### src/rtl/ift_mem_req_queue.sv
// Taint-aware memory request queue between the core memory port and the SRAM model.
// Buffers up to Depth requests and relocates byte addresses to SRAM word addresses.
// Issues at most one request per cycle downstream. Each data-path field carries its
// taint sidecar through the queue.
// Ports:
//   clk_i, rst_ni          clock, asynchronous active-low reset
//   core_*_i / core_*_o    core request channel (req/gnt/addr/we/wdata/strb) and response
//                          channel (rvalid/rdata/err); *_t0 are the matching taints
//   sram_stall_i           downstream backpressure, blocks issue while high
//   sram_*_o               word-addressed SRAM request, driven combinationally from the head
//   sram_rdata_i(_t0)      SRAM read data, valid one cycle after a read issue
module ift_mem_req_queue #(
  parameter int unsigned Depth     = 4,
  parameter int unsigned AddrWidth = 64,
  parameter int unsigned DataWidth = 64,
  parameter int unsigned NumWords  = 1 << 20,
  parameter logic [AddrWidth-1:0] BaseAddr = AddrWidth'(64'h8000_0000),
  localparam int unsigned StrbWidth = DataWidth / 8
) (
  input  logic                 clk_i,
  input  logic                 rst_ni,
  input  logic                 core_req_i,
  output logic                 core_gnt_o,
  input  logic [AddrWidth-1:0] core_addr_i,
  input  logic                 core_we_i,
  input  logic [DataWidth-1:0] core_wdata_i,
  input  logic [StrbWidth-1:0] core_strb_i,
  input  logic                 core_req_i_t0,
  input  logic [AddrWidth-1:0] core_addr_i_t0,
  input  logic                 core_we_i_t0,
  input  logic [DataWidth-1:0] core_wdata_i_t0,
  input  logic [StrbWidth-1:0] core_strb_i_t0,
  output logic                 core_gnt_o_t0,
  output logic                 core_rvalid_o,
  output logic [DataWidth-1:0] core_rdata_o,
  output logic [DataWidth-1:0] core_rdata_o_t0,
  output logic                 core_err_o,
  input  logic                 sram_stall_i,
  output logic                 sram_req_o,
  output logic                 sram_write_o,
  output logic [AddrWidth-1:0] sram_addr_o,
  output logic [DataWidth-1:0] sram_wdata_o,
  output logic [DataWidth-1:0] sram_wmask_o,
  output logic                 sram_req_o_t0,
  output logic                 sram_write_o_t0,
  output logic [AddrWidth-1:0] sram_addr_o_t0,
  output logic [DataWidth-1:0] sram_wdata_o_t0,
  output logic [DataWidth-1:0] sram_wmask_o_t0,
  input  logic [DataWidth-1:0] sram_rdata_i,
  input  logic [DataWidth-1:0] sram_rdata_i_t0
);

  localparam int unsigned PtrW = (Depth > 1) ? $clog2(Depth) : 1;
  localparam int unsigned CntW = $clog2(Depth) + 1;
  localparam int unsigned OffW = $clog2(StrbWidth);

  // Entry storage, one slot per queue position
  logic [AddrWidth-1:0] r_addr     [Depth];
  logic [AddrWidth-1:0] r_addr_t0  [Depth];
  logic [DataWidth-1:0] r_wdata    [Depth];
  logic [DataWidth-1:0] r_wdata_t0 [Depth];
  logic [StrbWidth-1:0] r_strb     [Depth];
  logic [StrbWidth-1:0] r_strb_t0  [Depth];
  logic [Depth-1:0]     r_we;
  logic [Depth-1:0]     r_we_t0;
  logic [Depth-1:0]     r_req_t0;

  logic [PtrW-1:0] r_head;
  logic [PtrW-1:0] r_tail;
  logic [CntW-1:0] r_count;
  logic            r_rvalid;
  logic            r_rerr;

  logic                 w_push;
  logic                 w_pop;
  logic                 w_issue;
  logic                 w_in_range;
  logic [AddrWidth-1:0] w_word;
  logic [AddrWidth-1:0] w_head_addr;
  logic                 w_head_we;
  logic [DataWidth-1:0] w_wmask;
  logic [DataWidth-1:0] w_wmask_t0;

  // Grant is derived from the registered count only, so a same-cycle pop at full does not reopen it
  assign core_gnt_o    = (r_count != CntW'(Depth));
  assign core_gnt_o_t0 = 1'b0;

  assign w_push      = core_req_i & core_gnt_o;
  assign w_pop       = (r_count != '0) & ~sram_stall_i;
  assign w_head_addr = r_addr[r_head];
  assign w_head_we   = r_we[r_head];

  // Modular subtraction: addresses below BaseAddr wrap high and are caught by the >= test
  assign w_word     = (w_head_addr - BaseAddr) >> OffW;
  assign w_in_range = (w_head_addr >= BaseAddr) && (w_word < AddrWidth'(NumWords));
  assign w_issue    = w_pop & w_in_range;

  // Entry write port; payload needs no reset since count qualifies every read
  always_ff @(posedge clk_i) begin
    if (w_push) begin
      r_addr[r_tail]     <= core_addr_i;
      r_addr_t0[r_tail]  <= core_addr_i_t0;
      r_wdata[r_tail]    <= core_wdata_i;
      r_wdata_t0[r_tail] <= core_wdata_i_t0;
      r_strb[r_tail]     <= core_strb_i;
      r_strb_t0[r_tail]  <= core_strb_i_t0;
      r_we[r_tail]       <= core_we_i;
      r_we_t0[r_tail]    <= core_we_i_t0;
      r_req_t0[r_tail]   <= core_req_i_t0;
    end
  end

  // Pointers and occupancy; power-of-2 depth lets pointers wrap naturally
  always_ff @(posedge clk_i or negedge rst_ni) begin
    if (!rst_ni) begin
      r_head  <= '0;
      r_tail  <= '0;
      r_count <= '0;
    end else begin
      if (w_push) r_tail <= r_tail + PtrW'(1);
      if (w_pop)  r_head <= r_head + PtrW'(1);
      case ({w_push, w_pop})
        2'b10:   r_count <= r_count + CntW'(1);
        2'b01:   r_count <= r_count - CntW'(1);
        default: r_count <= r_count;
      endcase
    end
  end

  // Response tracking: one cycle after a read pops, flag whether it is a real or error response
  always_ff @(posedge clk_i or negedge rst_ni) begin
    if (!rst_ni) begin
      r_rvalid <= 1'b0;
      r_rerr   <= 1'b0;
    end else begin
      r_rvalid <= w_pop & ~w_head_we;
      r_rerr   <= w_pop & ~w_head_we & ~w_in_range;
    end
  end

  assign core_rvalid_o   = r_rvalid;
  assign core_err_o      = r_rerr;
  assign core_rdata_o    = (r_rvalid & ~r_rerr) ? sram_rdata_i    : '0;
  assign core_rdata_o_t0 = (r_rvalid & ~r_rerr) ? sram_rdata_i_t0 : '0;

  // Byte strobes to bit masks, data and taint alike
  always_comb begin
    w_wmask    = '0;
    w_wmask_t0 = '0;
    for (int i = 0; i < int'(StrbWidth); i++) begin
      w_wmask[i*8 +: 8]    = {8{r_strb[r_head][i]}};
      w_wmask_t0[i*8 +: 8] = {8{r_strb_t0[r_head][i]}};
    end
  end

  // Downstream request: head entry when issuing in range, all zero otherwise
  always_comb begin
    sram_req_o      = 1'b0;
    sram_write_o    = 1'b0;
    sram_addr_o     = '0;
    sram_wdata_o    = '0;
    sram_wmask_o    = '0;
    sram_req_o_t0   = 1'b0;
    sram_write_o_t0 = 1'b0;
    sram_addr_o_t0  = '0;
    sram_wdata_o_t0 = '0;
    sram_wmask_o_t0 = '0;
    if (w_issue) begin
      sram_req_o      = 1'b1;
      sram_write_o    = w_head_we;
      sram_addr_o     = w_word;
      sram_wdata_o    = r_wdata[r_head];
      sram_wmask_o    = w_wmask;
      sram_req_o_t0   = r_req_t0[r_head];
      sram_write_o_t0 = r_we_t0[r_head];
      sram_addr_o_t0  = r_addr_t0[r_head] >> OffW;
      sram_wdata_o_t0 = r_wdata_t0[r_head];
      sram_wmask_o_t0 = w_wmask_t0;
    end
  end

endmodule

### config.mk
export PLATFORM = ihp-sg13g2
export DESIGN_NAME = ift_mem_req_queue
export DESIGN_NICKNAME = d
export VERILOG_FILES = /design/src/rtl/ift_mem_req_queue.sv
export SDC_FILE = /design/constraint.sdc
export NUM_CORES = 1
export LEC_CHECK = 0
export BUFFER_PORTS_ARGS = -buffer_cell sg13g2_buf_1
export CORE_MARGIN = 20
export CORE_UTILIZATION = 50
export CTS_CLUSTER_DIAMETER = 40
export DETAILED_ROUTE_END_ITERATION = 10
export HOLD_SLACK_MARGIN = 0.03
export PLACE_DENSITY = 0.71
export REMOVE_ABC_BUFFERS = 1
export SLEW_MARGIN = 20
export SYNTH_ARGS = -nofsm -noshare
export SYNTH_HDL_FRONTEND = slang
export SYNTH_SLANG_ARGS = --single-unit
### constraint.sdc
create_clock -name clk_i -period 2.4 [get_ports clk_i]
set_clock_uncertainty 0.15 [all_clocks]
set_input_delay 0.12 -clock clk_i [delete_from_list [all_inputs] [get_ports clk_i]]
set_output_delay 0.12 -clock clk_i [all_outputs]
set_load 0.005 [all_outputs]
==> flow_summary_export.csv, run 1 <==
group,metric,value,unit
drt,drt_pass1_iterations,4,
placement,pre_cts_slack,0.09551,ns
pwr,pwr-share-seq,47.1,%
pwr,leakage,4725,nW
drt,metal4_wirelength,3708,µm
status,status,"finished, violations left",
job,cap_violations,0,
pwr,vdd_drop_max,11.87,mV
worst_setup_path,worstSetupStartpointType,"register",
worst_setup_path,cpMaxStageDelayCell,"a221oi_1",
worst_setup_path,worst-path-buf-inv,6,
cts,cts_tree,"built",
floorplan,die_w,467.9,µm
drt,via_per_inst,5.462,
worst_setup_path,worst-endpoint-required,2.13,ns
drt,drc_errors,0,
placement,dpl_cell_area,0.1039,mm²
pwr,finalPower,85.57,mW
sta,finalSetupTns,-30.51,ns
global_routing,grt_start_max_net_pins,17,
yosys,synth_top_area_cell,"dfrbpq_1",
sta,max_freq,388.4,MHz
drt,ant_nets,0,
worst_setup_path,critPathCaptureType,"output pin",
finish,final_common_cell,"dfrbpq_1",
floorplan,core_area,0.1811,mm²
pwr,switchingPower,17.87,mW
sta,slew_headroom,82.56,%
global_routing,antenna_found_initial,36,
placement,portBuffers,872,
yosys,synthCells,3262,
placement,hpwl,167500,µm
finish,mostFrequentLayoutCells,"dfrbpq_1 (1081), mux2_1 (1078), tiehi (1076), buf_1 (826), buf_2 (346)",
sta,fanout_violations,1,
global_routing,grt_use_total,12.27,%
pwr,intPower,67.69,mW
drt,wl_metal2,108900,µm
cts,clockBufferDepth,4,
sta,rsz0062_at_grt,"yes",
pwr,p_comb_share,22.7,%
pwr,swShare,20.89,%
drt,wl_per_cell,36.26,µm
floorplan,initial_utilization,50.56,%
cts,htree_levels,5,
worst_setup_path,crit_fanout,8,
status,violations,"max-fanout violations, negative setup slack",
drt,drt-total-wl,217100,µm
drt,wl_metal3,103100,µm
finish,area_growth,37.48,%
finish,drive_gt1_share,15.21,%
yosys,ys_seq_elements,1085,
sta,finalWorstSetupSlack,-0.1748,ns
drt,highest_layer,"Metal5",
yosys,synth_cell_type_count,34,
yosys,avgSynthCellArea,28.06,µm²
cts,clk_pin_slew,0.02,ns
yosys,ys_seq_area_share,58.06,%
sta,finalCritPeriodShare,107.3,%
cts,root_buffer,"buf_16",
worst_setup_path,path_class,"register to output pin",
placement,globalplace.congestion,0.5664,
sta,setup_viol,340,
cts,worst_skew_pair.late_latency,0.42,ns
worst_setup_path,cp_slowest_stage_delay,0.23,ns
worst_hold_path,hp-class,"input pin to register",
finish,stdcell_area,0.1259,mm²
finish,nets,6217,
drt,drtIter0Drc,1521,
yosys,synth_top_cell_area_share,58.06,%
yosys,ys_warn_count,1,
floorplan,rows,112,
global_routing,grt_overflow,0,
cts,cts_buffers,262,
worst_setup_path,arrival,2.30,ns
yosys,netlist_area,0.09154,mm²
global_routing,grt_pass1_vias,35883,
floorplan,taps,0,
sta,worst_pin_slew,0.4374,ns
floorplan,dieArea,0.2189,mm²
sta,hold_viol,0,
cts,numClockSinks,1085,
drt,num_vias,32700,
sta,drv_slew,0,
finish,final_core_util,69.51,%
worst_setup_path,crit_top_cell,"buf_16",
pwr,power_density,679.9,mW/mm²
floorplan,die_y,467.9,µm
yosys,netlist_top_cells_area,"dfrbpq_1 (58%), mux2_1 (21%), mux4_1 (9.6%)",
worst_setup_path,crit_family,"buffers and inverters",
floorplan,io_pins,927,
worst_setup_path,crit_chain,"inv_4, buf_1, nand4_1, a221oi_1, a21oi_1, nor4_2, buf_8, buf_16, buf_16, and2_2, buf_2",
sta,fin_crit,2.575,ns
global_routing,grt_pass1_wl,303100,µm
pwr,clkPwrFrac,30.2,%
[through the flow]
stage               instances  hold slack (ns)
floorplan                3990          0.03547
global placement         5242           0.1380
detailed placement       5243           0.1432
CTS                      5969          0.03448
global route             5987          0.05211
finish                   5987           0.1472
[final timing paths]
check                                  startpoint                        to  slack, ns  cells after the start
hold / removal                   core_wdata_i[41]  r_wdata[2][41]$_DFFE_PP_       0.15                      3
setup reg to reg           r_count[0]$_DFFE_PN0P_   r_addr[2][62]$_DFFE_PP_       0.30                      7
setup / recovery            r_head[0]$_DFFE_PN0P_       sram_wmask_o_t0[63]      -0.17                     11
max in group asynchronous                  rst_ni   core_rvalid_o$_DFF_PN0_       1.61                      3
min in group asynchronous                  rst_ni     r_head[1]$_DFFE_PN0P_       0.40                      3
hold reg to reg             r_tail[0]$_DFFE_PN0P_     r_tail[0]$_DFFE_PN0P_       0.16                      1
[worst reg2reg max path, stage delays in order, from the launching register on]
cell and delay, ns:
dfrbpq_1 0.25, or3_2 0.15, and2_1 0.16, nor2b_1 0.14, and2_1 0.39, buf_2 0.27
buf_1 0.25, mux2_1 0.22
[cell families after synthesis]
family / synth area share (%)
other: 0.01586
buffers and inverters: 6.093
multiplexers: 30.94
flip-flops: 58.06
AND/OR/NAND/NOR: 4.533
AO/OA/AOI/OAI: 0.2437
XOR/XNOR: 0.1110
[power by group through the flow]
stage	clock [mW]	sequential, mW	combinational [mW]
finish	25.9	40.3	19.4
detailed placement	0	40.4	18.9
global placement	0	40.2	18.6
CTS	25.9	40.3	19.5
global route	26.7	40.9	20.8
floorplan	0	39.4	19.8
[sequential cells by signal (all words and copies together) (netlist names), 2 cells and up]
name,flops
r_addr,244
r_addr_t0,244
r_count,3
r_head,2
r_req_t0,4
r_strb,32
r_strb_t0,32
r_tail,2
r_wdata,256
r_wdata_t0,256
r_we,4
r_we_t0,4
[metal layers]
layer	track usage (%)	up-vias
Metal2	27.75	15154
Metal1	-	16952
Metal5	0.2002	-
Metal4	0.1837	82
Metal3	21.44	512
[layout make-up]
type	instances	area (µm²)
fillers	7245	55210
flip-flops and latches	1085	53160
multi-input cells	1776	32890
repair buffers	1556	16920
clock buffers	317	13730
tie cells	1124	8158
clock inverters	121	943.5
inverters	5	43.55
diodes	3	16.33
[repair_timing]
action | 4_1_cts | 5_1_grt
endpoints found under the setup margin | 365 | 341
gates resized for setup | 374 | 135
hold buffers | 273 | 0
endpoints found under the hold margin | 1094 | 0
pin swaps | 7 | 1
setup buffers | 15 | 19
[Yosys cell counts, drive strengths merged]
master / number
nand3: 5
inv: 5
or4: 3
mux4: 230
or3: 2
and2: 360
nor2: 10
and3: 1
xor2: 2
buf: 394
nand4: 4
nor2b: 7
tiehi: 1
nand2: 3
xnor2: 5
tielo: 1
a21oi: 9
mux2: 1078
a22oi: 3
dfrbpq: 1085
nor3: 13
nor4: 32
o21ai: 4
a221oi: 5
Note: power is estimated with default switching activity, not from simulation.
==> inputs of run 2 (changes only) <==
--- a/config.mk
+++ b/config.mk
@@ -6,6 +6,7 @@
 export NUM_CORES = 1
 export LEC_CHECK = 0
 export BUFFER_PORTS_ARGS = -buffer_cell sg13g2_buf_1
+export CORE_ASPECT_RATIO = 0.5
 export CORE_MARGIN = 20
 export CORE_UTILIZATION = 50
 export CTS_CLUSTER_DIAMETER = 40
==> constraint.sdc (replaced) <==
create_clock -name clk_i -period 2.4 [get_ports clk_i]
set_clock_uncertainty 0.15 [all_clocks]
set_input_delay 0.12 -clock clk_i [delete_from_list [all_inputs] [get_ports clk_i]]
set_output_delay 0.12 -clock clk_i [all_outputs]
set_load 0.02 [all_outputs]
==> flow_summary_export.csv, run 2 (synthesis gave the netlist of run 1 again) <==
group,metric,value,unit
job,cap_violations,0,
finish,mostFrequentLayoutCells,"dfrbpq_1 (1081), mux2_1 (1078), tiehi (1076), buf_1 (796), and2_1 (292)",
sta,max_freq,391.6,MHz
sta,fin_crit,2.554,ns
sta,hold_viol,0,
placement,hpwl,179000,µm
finish,area_growth,36.43,%
drt,drc_errors,0,
sta,finalCritPeriodShare,106.4,%
floorplan,io_pins,927,
placement,placed_cells,5251,
sta,setup_viol,318,
worst_setup_path,path_class,"register to output pin",
cts,htree_levels,5,
finish,final_common_cell,"dfrbpq_1",
worst_setup_path,worst-endpoint-required,2.13,ns
floorplan,core_area,0.1806,mm²
worst_setup_path,critPathCaptureType,"output pin",
finish,finalNonFillerCells,5868,
status,violations,"max-fanout violations, negative setup slack",
sta,finalSetupTns,-22.67,ns
sta,slew_headroom,80.53,%
drt,wl_per_cell,40.44,µm
drt,drt_pass1_iterations,5,
worst_setup_path,arrival,2.28,ns
global_routing,grt_overflow,0,
global_routing,grt_pass1_wl,320700,µm
finish,reg_top3,"r_wdata (256), r_wdata_t0 (256)",
placement,globalplace.congestion,0.4963,
worst_setup_path,cp-startpoint,"r_head[0]$_DFFE_PN0P_",
sta,drv_slew,0,
drt,ant_nets,0,
worst_setup_path,crit_fanout,6,
status,status,"finished, violations left",
placement,portBuffers,872,
floorplan,die_y,342.6,µm
cts,numClockSinks,1085,
sta,fanout_violations,1,
pwr,finalPower,80.46,mW
pwr,power_density,644.3,mW/mm²
global_routing,grt_use_total,12.86,%
finish,final_core_util,69.15,%
floorplan,initial_utilization,50.69,%
sta,finalWorstSetupSlack,-0.1539,ns
finish,drive_gt1_share,14.71,%
cts,cts_tree,"built",
global_routing,antenna_found_initial,25,
worst_setup_path,worstSetupStartpointType,"register",
worst_setup_path,cp-endpoint,"sram_addr_o_t0[58]",
worst_setup_path,worst_r2r_endpoint,"r_addr[0][23]$_DFFE_PP_",
drt,drt-total-wl,237300,µm
cts,clockBufferDepth,4,
worst_setup_path,reg2reg_depth,8,
worst_setup_path,r2r_start,"r_count[0]$_DFFE_PN0P_",
global_routing,grt_start_max_net_pins,17,
cts,cts_buffers,202,
worst_setup_path,ff2ff_setup_slack,0.34,ns
drt,num_vias,35492,
global_routing,grt_pass1_vias,36438,
floorplan,dieArea,0.2210,mm²
worst_hold_path,hp-class,"input pin to register",
drt,drtIter0Drc,2854,
sta,rsz0062_at_grt,"yes",
cts,clk_pin_slew,0.03,ns
floorplan,taps,0,
floorplan,rows,79,
cts,root_buffer,"buf_16",
drt,via_per_inst,6.048,
cts,worst_skew_pair.late_latency,0.43,ns
finish,fillers,7230,
pwr,vdd_drop_max,36.18,mV
pwr,leakage,4773,nW
sta,worst_pin_slew,0.4883,ns
floorplan,die_w,645.1,µm
finish,nets,6200,
[run 2: where the power goes]
part | switching (mW) | internal [mW] | total [mW]
logic | 8.16 | 12.0 | 20.2
clock network | 6.28 | 13.5 | 19.8
registers | 3.37 | 37.1 | 40.5
total | 17.8 | 62.7 | 80.5
[run 2: critical path: stages (launching register included)]
cell      delay (ns)
dfrbpq_2        0.23
buf_1           0.09
and2_1          0.09
nand4_1         0.13
a221oi_1        0.17
buf_2           0.12
o21ai_1         0.07
nor4_2          0.19
buf_8           0.13
buf_16          0.08
buf_8           0.08
buf_16          0.07
buf_16          0.07
buf_1           0.09
and2_1          0.12
buf_2           0.11
[run 2: worst min-delay path by stage]
stage | slack (ns) | from | to | cells past startpoint
3_5_place_dp | 0.15 | r_tail[0]$_DFFE_PN0P_ | r_tail[0]$_DFFE_PN0P_ | 1
5_1_grt | 0.03 | core_wdata_i_t0[19] | r_wdata_t0[2][19]$_DFFE_PP_ | 3
6_report | 0.15 | core_wdata_i_t0[19] | r_wdata_t0[2][19]$_DFFE_PP_ | 3
3_3_place_gp | 0.14 | r_tail[0]$_DFFE_PN0P_ | r_tail[0]$_DFFE_PN0P_ | 1
4_1_cts | 0.04 | core_wdata_i_t0[61] | r_wdata_t0[2][61]$_DFFE_PP_ | 3
2_1_floorplan | 0.04 | sram_stall_i | core_rvalid_o$_DFF_PN0_ | 1
[run 2: per-layer routing]
metal	vias to the layer above	wire (µm)	track usage, %
Metal5	-	36	0
Metal4	8	15000	0.9637
Metal2	17485	142000	36.45
Metal1	16778	-	-
Metal3	1221	80240	16.21
[run 2: final cells by class]
class                           instances  area [µm²]  area share (%)
Tie cell                             1124        8158           6.532
Inverter                                5       39.92         0.03196
Sequential cell                      1085       53160           42.56
Antenna cell                            9       48.99         0.03922
Clock buffer                          229       10100           8.090
Multi-Input combinational cell       1776       32950           26.38
Clock inverter                         41       263.1          0.2106
Timing Repair Buffer                 1599       20170           16.15
[run 2: per-stage QoR]
| stage | setup slack [ns] | hold WS, ns | instance area, µm² |
|---|---|---|---|
| after detailed placement | 0.06483 | 0.1516 | 103800 |
| after CTS | -0.2103 | 0.04031 | 121800 |
| after global routing | -0.3925 | 0.02869 | 124900 |
| final | -0.1539 | 0.1515 | 124900 |
| after floorplan | -10.56 | 0.03547 | 94150 |
| after global placement | 0.07915 | 0.1385 | 103800 |
[run 2: timing repair]
action | CTS | global route
gates resized for setup | 519 | 303
pin swaps | 8 | 7
setup buffers | 31 | 38
endpoints found under the setup margin | 341 | 341
endpoints found under the hold margin | 1086 | 1
hold buffers | 272 | 1
==> inputs of run 3 (changes only) <==
==> constraint.sdc (replaced) <==
create_clock -name clk_i -period 2.89 [get_ports clk_i]
set_clock_uncertainty 0.15 [all_clocks]
set_input_delay 0.1445 -clock clk_i [delete_from_list [all_inputs] [get_ports clk_i]]
set_output_delay 0.1445 -clock clk_i [all_outputs]
set_load 0.02 [all_outputs]
==> flow_summary_export.csv, run 3 (synthesis gave the netlist of run 1 again) <==
group,metric,value,unit
worst_setup_path,critPathCaptureType,"output pin",
global_routing,grt_overflow,0,
worst_hold_path,min_from,"r_tail[0]$_DFFE_PN0P_",
cts,root_buffer,"buf_16",
floorplan,dieArea,0.2210,mm²
cts,cts_buffers,204,
sta,setup_viol,0,
finish,final_common_cell,"buf_1",
placement,placed_cells,5235,
sta,max_freq,378.7,MHz
sta,fin_crit,2.640,ns
worst_hold_path,hp-class,"register to register",
floorplan,core_area,0.1806,mm²
cts,numClockSinks,1085,
floorplan,die_y,342.6,µm
worst_setup_path,reg2reg_depth,9,
finish,nets,6123,
job,cap_violations,0,
sta,hold_viol,0,
cts,clk_pin_slew,0.02,ns
worst_setup_path,crit_fanout,8,
worst_hold_path,min_path_cells,1,
cts,worst_skew_pair.late_latency,0.42,ns
sta,worst_pin_slew,0.4703,ns
pwr,power_density,559.0,mW/mm²
floorplan,rows,79,
finish,multi_input_area,0.03282,mm²
worst_setup_path,worst_r2r_endpoint,"r_wdata[0][20]$_DFFE_PP_",
placement,dpl_cell_area,0.1035,mm²
floorplan,die_w,645.1,µm
worst_setup_path,arrival,2.35,ns
cts,clockBufferDepth,4,
finish,drive_gt1_share,6.273,%
worst_setup_path,worst-endpoint-required,2.60,ns
global_routing,antenna_found_initial,33,
drt,num_vias,34179,
finish,mostFrequentLayoutCells,"buf_1 (1158), dfrbpq_1 (1083), mux2_1 (1078), tiehi (1076), and2_1 (351)",
finish,area_growth,29.45,%
worst_setup_path,crit_family,"buffers and inverters",
placement,portBuffers,872,
drt,drt-total-wl,221200,µm
worst_setup_path,cpMaxStageDelayCell,"buf_1",
worst_setup_path,cp_slowest_stage_delay,0.36,ns
sta,slew_headroom,81.24,%
finish,finalNonFillerCells,5796,
drt,wl_per_cell,38.17,µm
floorplan,initial_utilization,50.69,%
status,violations,"max-fanout violations",
drt,drtIter0Drc,2293,
worst_setup_path,worst-path-buf-inv,5,
worst_hold_path,min_to,"r_tail[0]$_DFFE_PN0P_",
finish,stdcell_area,0.1185,mm²
cts,htree_levels,5,
global_routing,grt_use_total,12.45,%
worst_setup_path,crit_chain,"buf_1, buf_1, buf_1, buf_1, mux4_1, and2_1, buf_1",
drt,drt_pass1_iterations,5,
worst_setup_path,worstSetupStartpointType,"register",
sta,rsz0062_at_grt,"no",
sta,drv_slew,0,
floorplan,io_pins,927,
placement,hpwl,177900,µm
sta,fanout_violations,1,
worst_setup_path,path_class,"register to output pin",
finish,reg_top3,"r_wdata (256), r_wdata_t0 (256)",
drt,ant_nets,0,
worst_setup_path,ff2ff_setup_slack,0.60,ns
drt,via_per_inst,5.897,
placement,globalplace.congestion,0.5016,
global_routing,grt_pass1_wl,310900,µm
cts,cts_tree,"built",
global_routing,grt_start_max_net_pins,17,
pwr,leakage,4894,nW
pwr,vdd_drop_max,8.981,mV
status,status,"finished, violations left",
global_routing,grt_pass1_vias,35681,
finish,fillers,7897,
finish,final_core_util,65.61,%
sta,finalCritPeriodShare,91.36,%
worst_setup_path,r2r_start,"r_count[0]$_DFFE_PN0P_",
floorplan,taps,0,
drt,drc_errors,0,
worst_setup_path,crit_top_cell,"buf_1",
finish,layout.area.seq,0.05316,mm²
## run 3: layout make-up
class                           instances  area share (%)
Tie cell                             1124           6.884
Antenna cell                            9         0.04134
Sequential cell                      1085           44.86
Multi-Input combinational cell       1776           27.70
Timing Repair Buffer                 1520           11.72
Clock buffer                          227           8.487
Inverter                                5         0.03369
Clock inverter                         50          0.2771
## run 3: worst reg2reg max path, delay by kind of cell (launching register included)
kind	cells	stage delay [ns]
AND/OR/NAND/NOR	4	0.67
buffers and inverters	4	0.83
flip-flops	1	0.25
multiplexers	1	0.24
## run 3: through the flow
| step | setup WS (ns) | total power, mW | hold slack, ns | TNS (ns) |
|---|---|---|---|---|
| 5_1_grt | 0.0007547 | 68.44 | 0.05258 | 0 |
| 4_1_cts | 0.0005045 | 66.33 | 0.04034 | 0 |
| 2_1_floorplan | -10.09 | 51.10 | 0.05997 | -8549.82 |
| 3_3_place_gp | 0.3381 | 49.08 | 0.1395 | 0 |
| 6_report | 0.2496 | 66.24 | 0.1479 | 0 |
| 3_5_place_dp | 0.3043 | 49.59 | 0.1426 | 0 |
## run 3: worst max path at each step
stage | from | end | cells past startpoint
final | r_head[0]$_DFFE_PN0P_ | sram_addr_o_t0[33] | 7
after global routing | r_head[0]$_DFFE_PN0P_ | sram_wmask_o[6] | 13
after CTS | r_head[0]$_DFFE_PN0P_ | sram_wdata_o_t0[20] | 14
after detailed placement | r_head[1]$_DFFE_PN0P_ | sram_wmask_o_t0[20] | 8
after global placement | r_head[1]$_DFFE_PN0P_ | sram_wmask_o_t0[18] | 8
after floorplan | r_head[0]$_DFFE_PN0P_ | sram_wmask_o[0] | 5
## run 3: report_power, final
part	total (mW)	switching, mW	internal [mW]
Clock	16.4	5.14	11.2
Sequential	33.5	2.66	30.8
Combinational	16.4	6.52	9.90
Total	66.2	14.3	51.9
## run 3: what timing repair did
item                                     CTS  global route
endpoints found under the setup margin   211           262
gates resized for setup                   23            33
pin swaps                                  2             2
hold buffers                             273             0
hold endpoints to repair                1090             0
setup buffers                              2             0
## run 3: layer usage
metal,wire [µm],global-route usage [%],vias up
Metal5,0,0,-
Metal4,11410,0.5689,0
Metal1,-,-,16640
Metal3,78140,16.06,944
Metal2,131700,35.19,16595
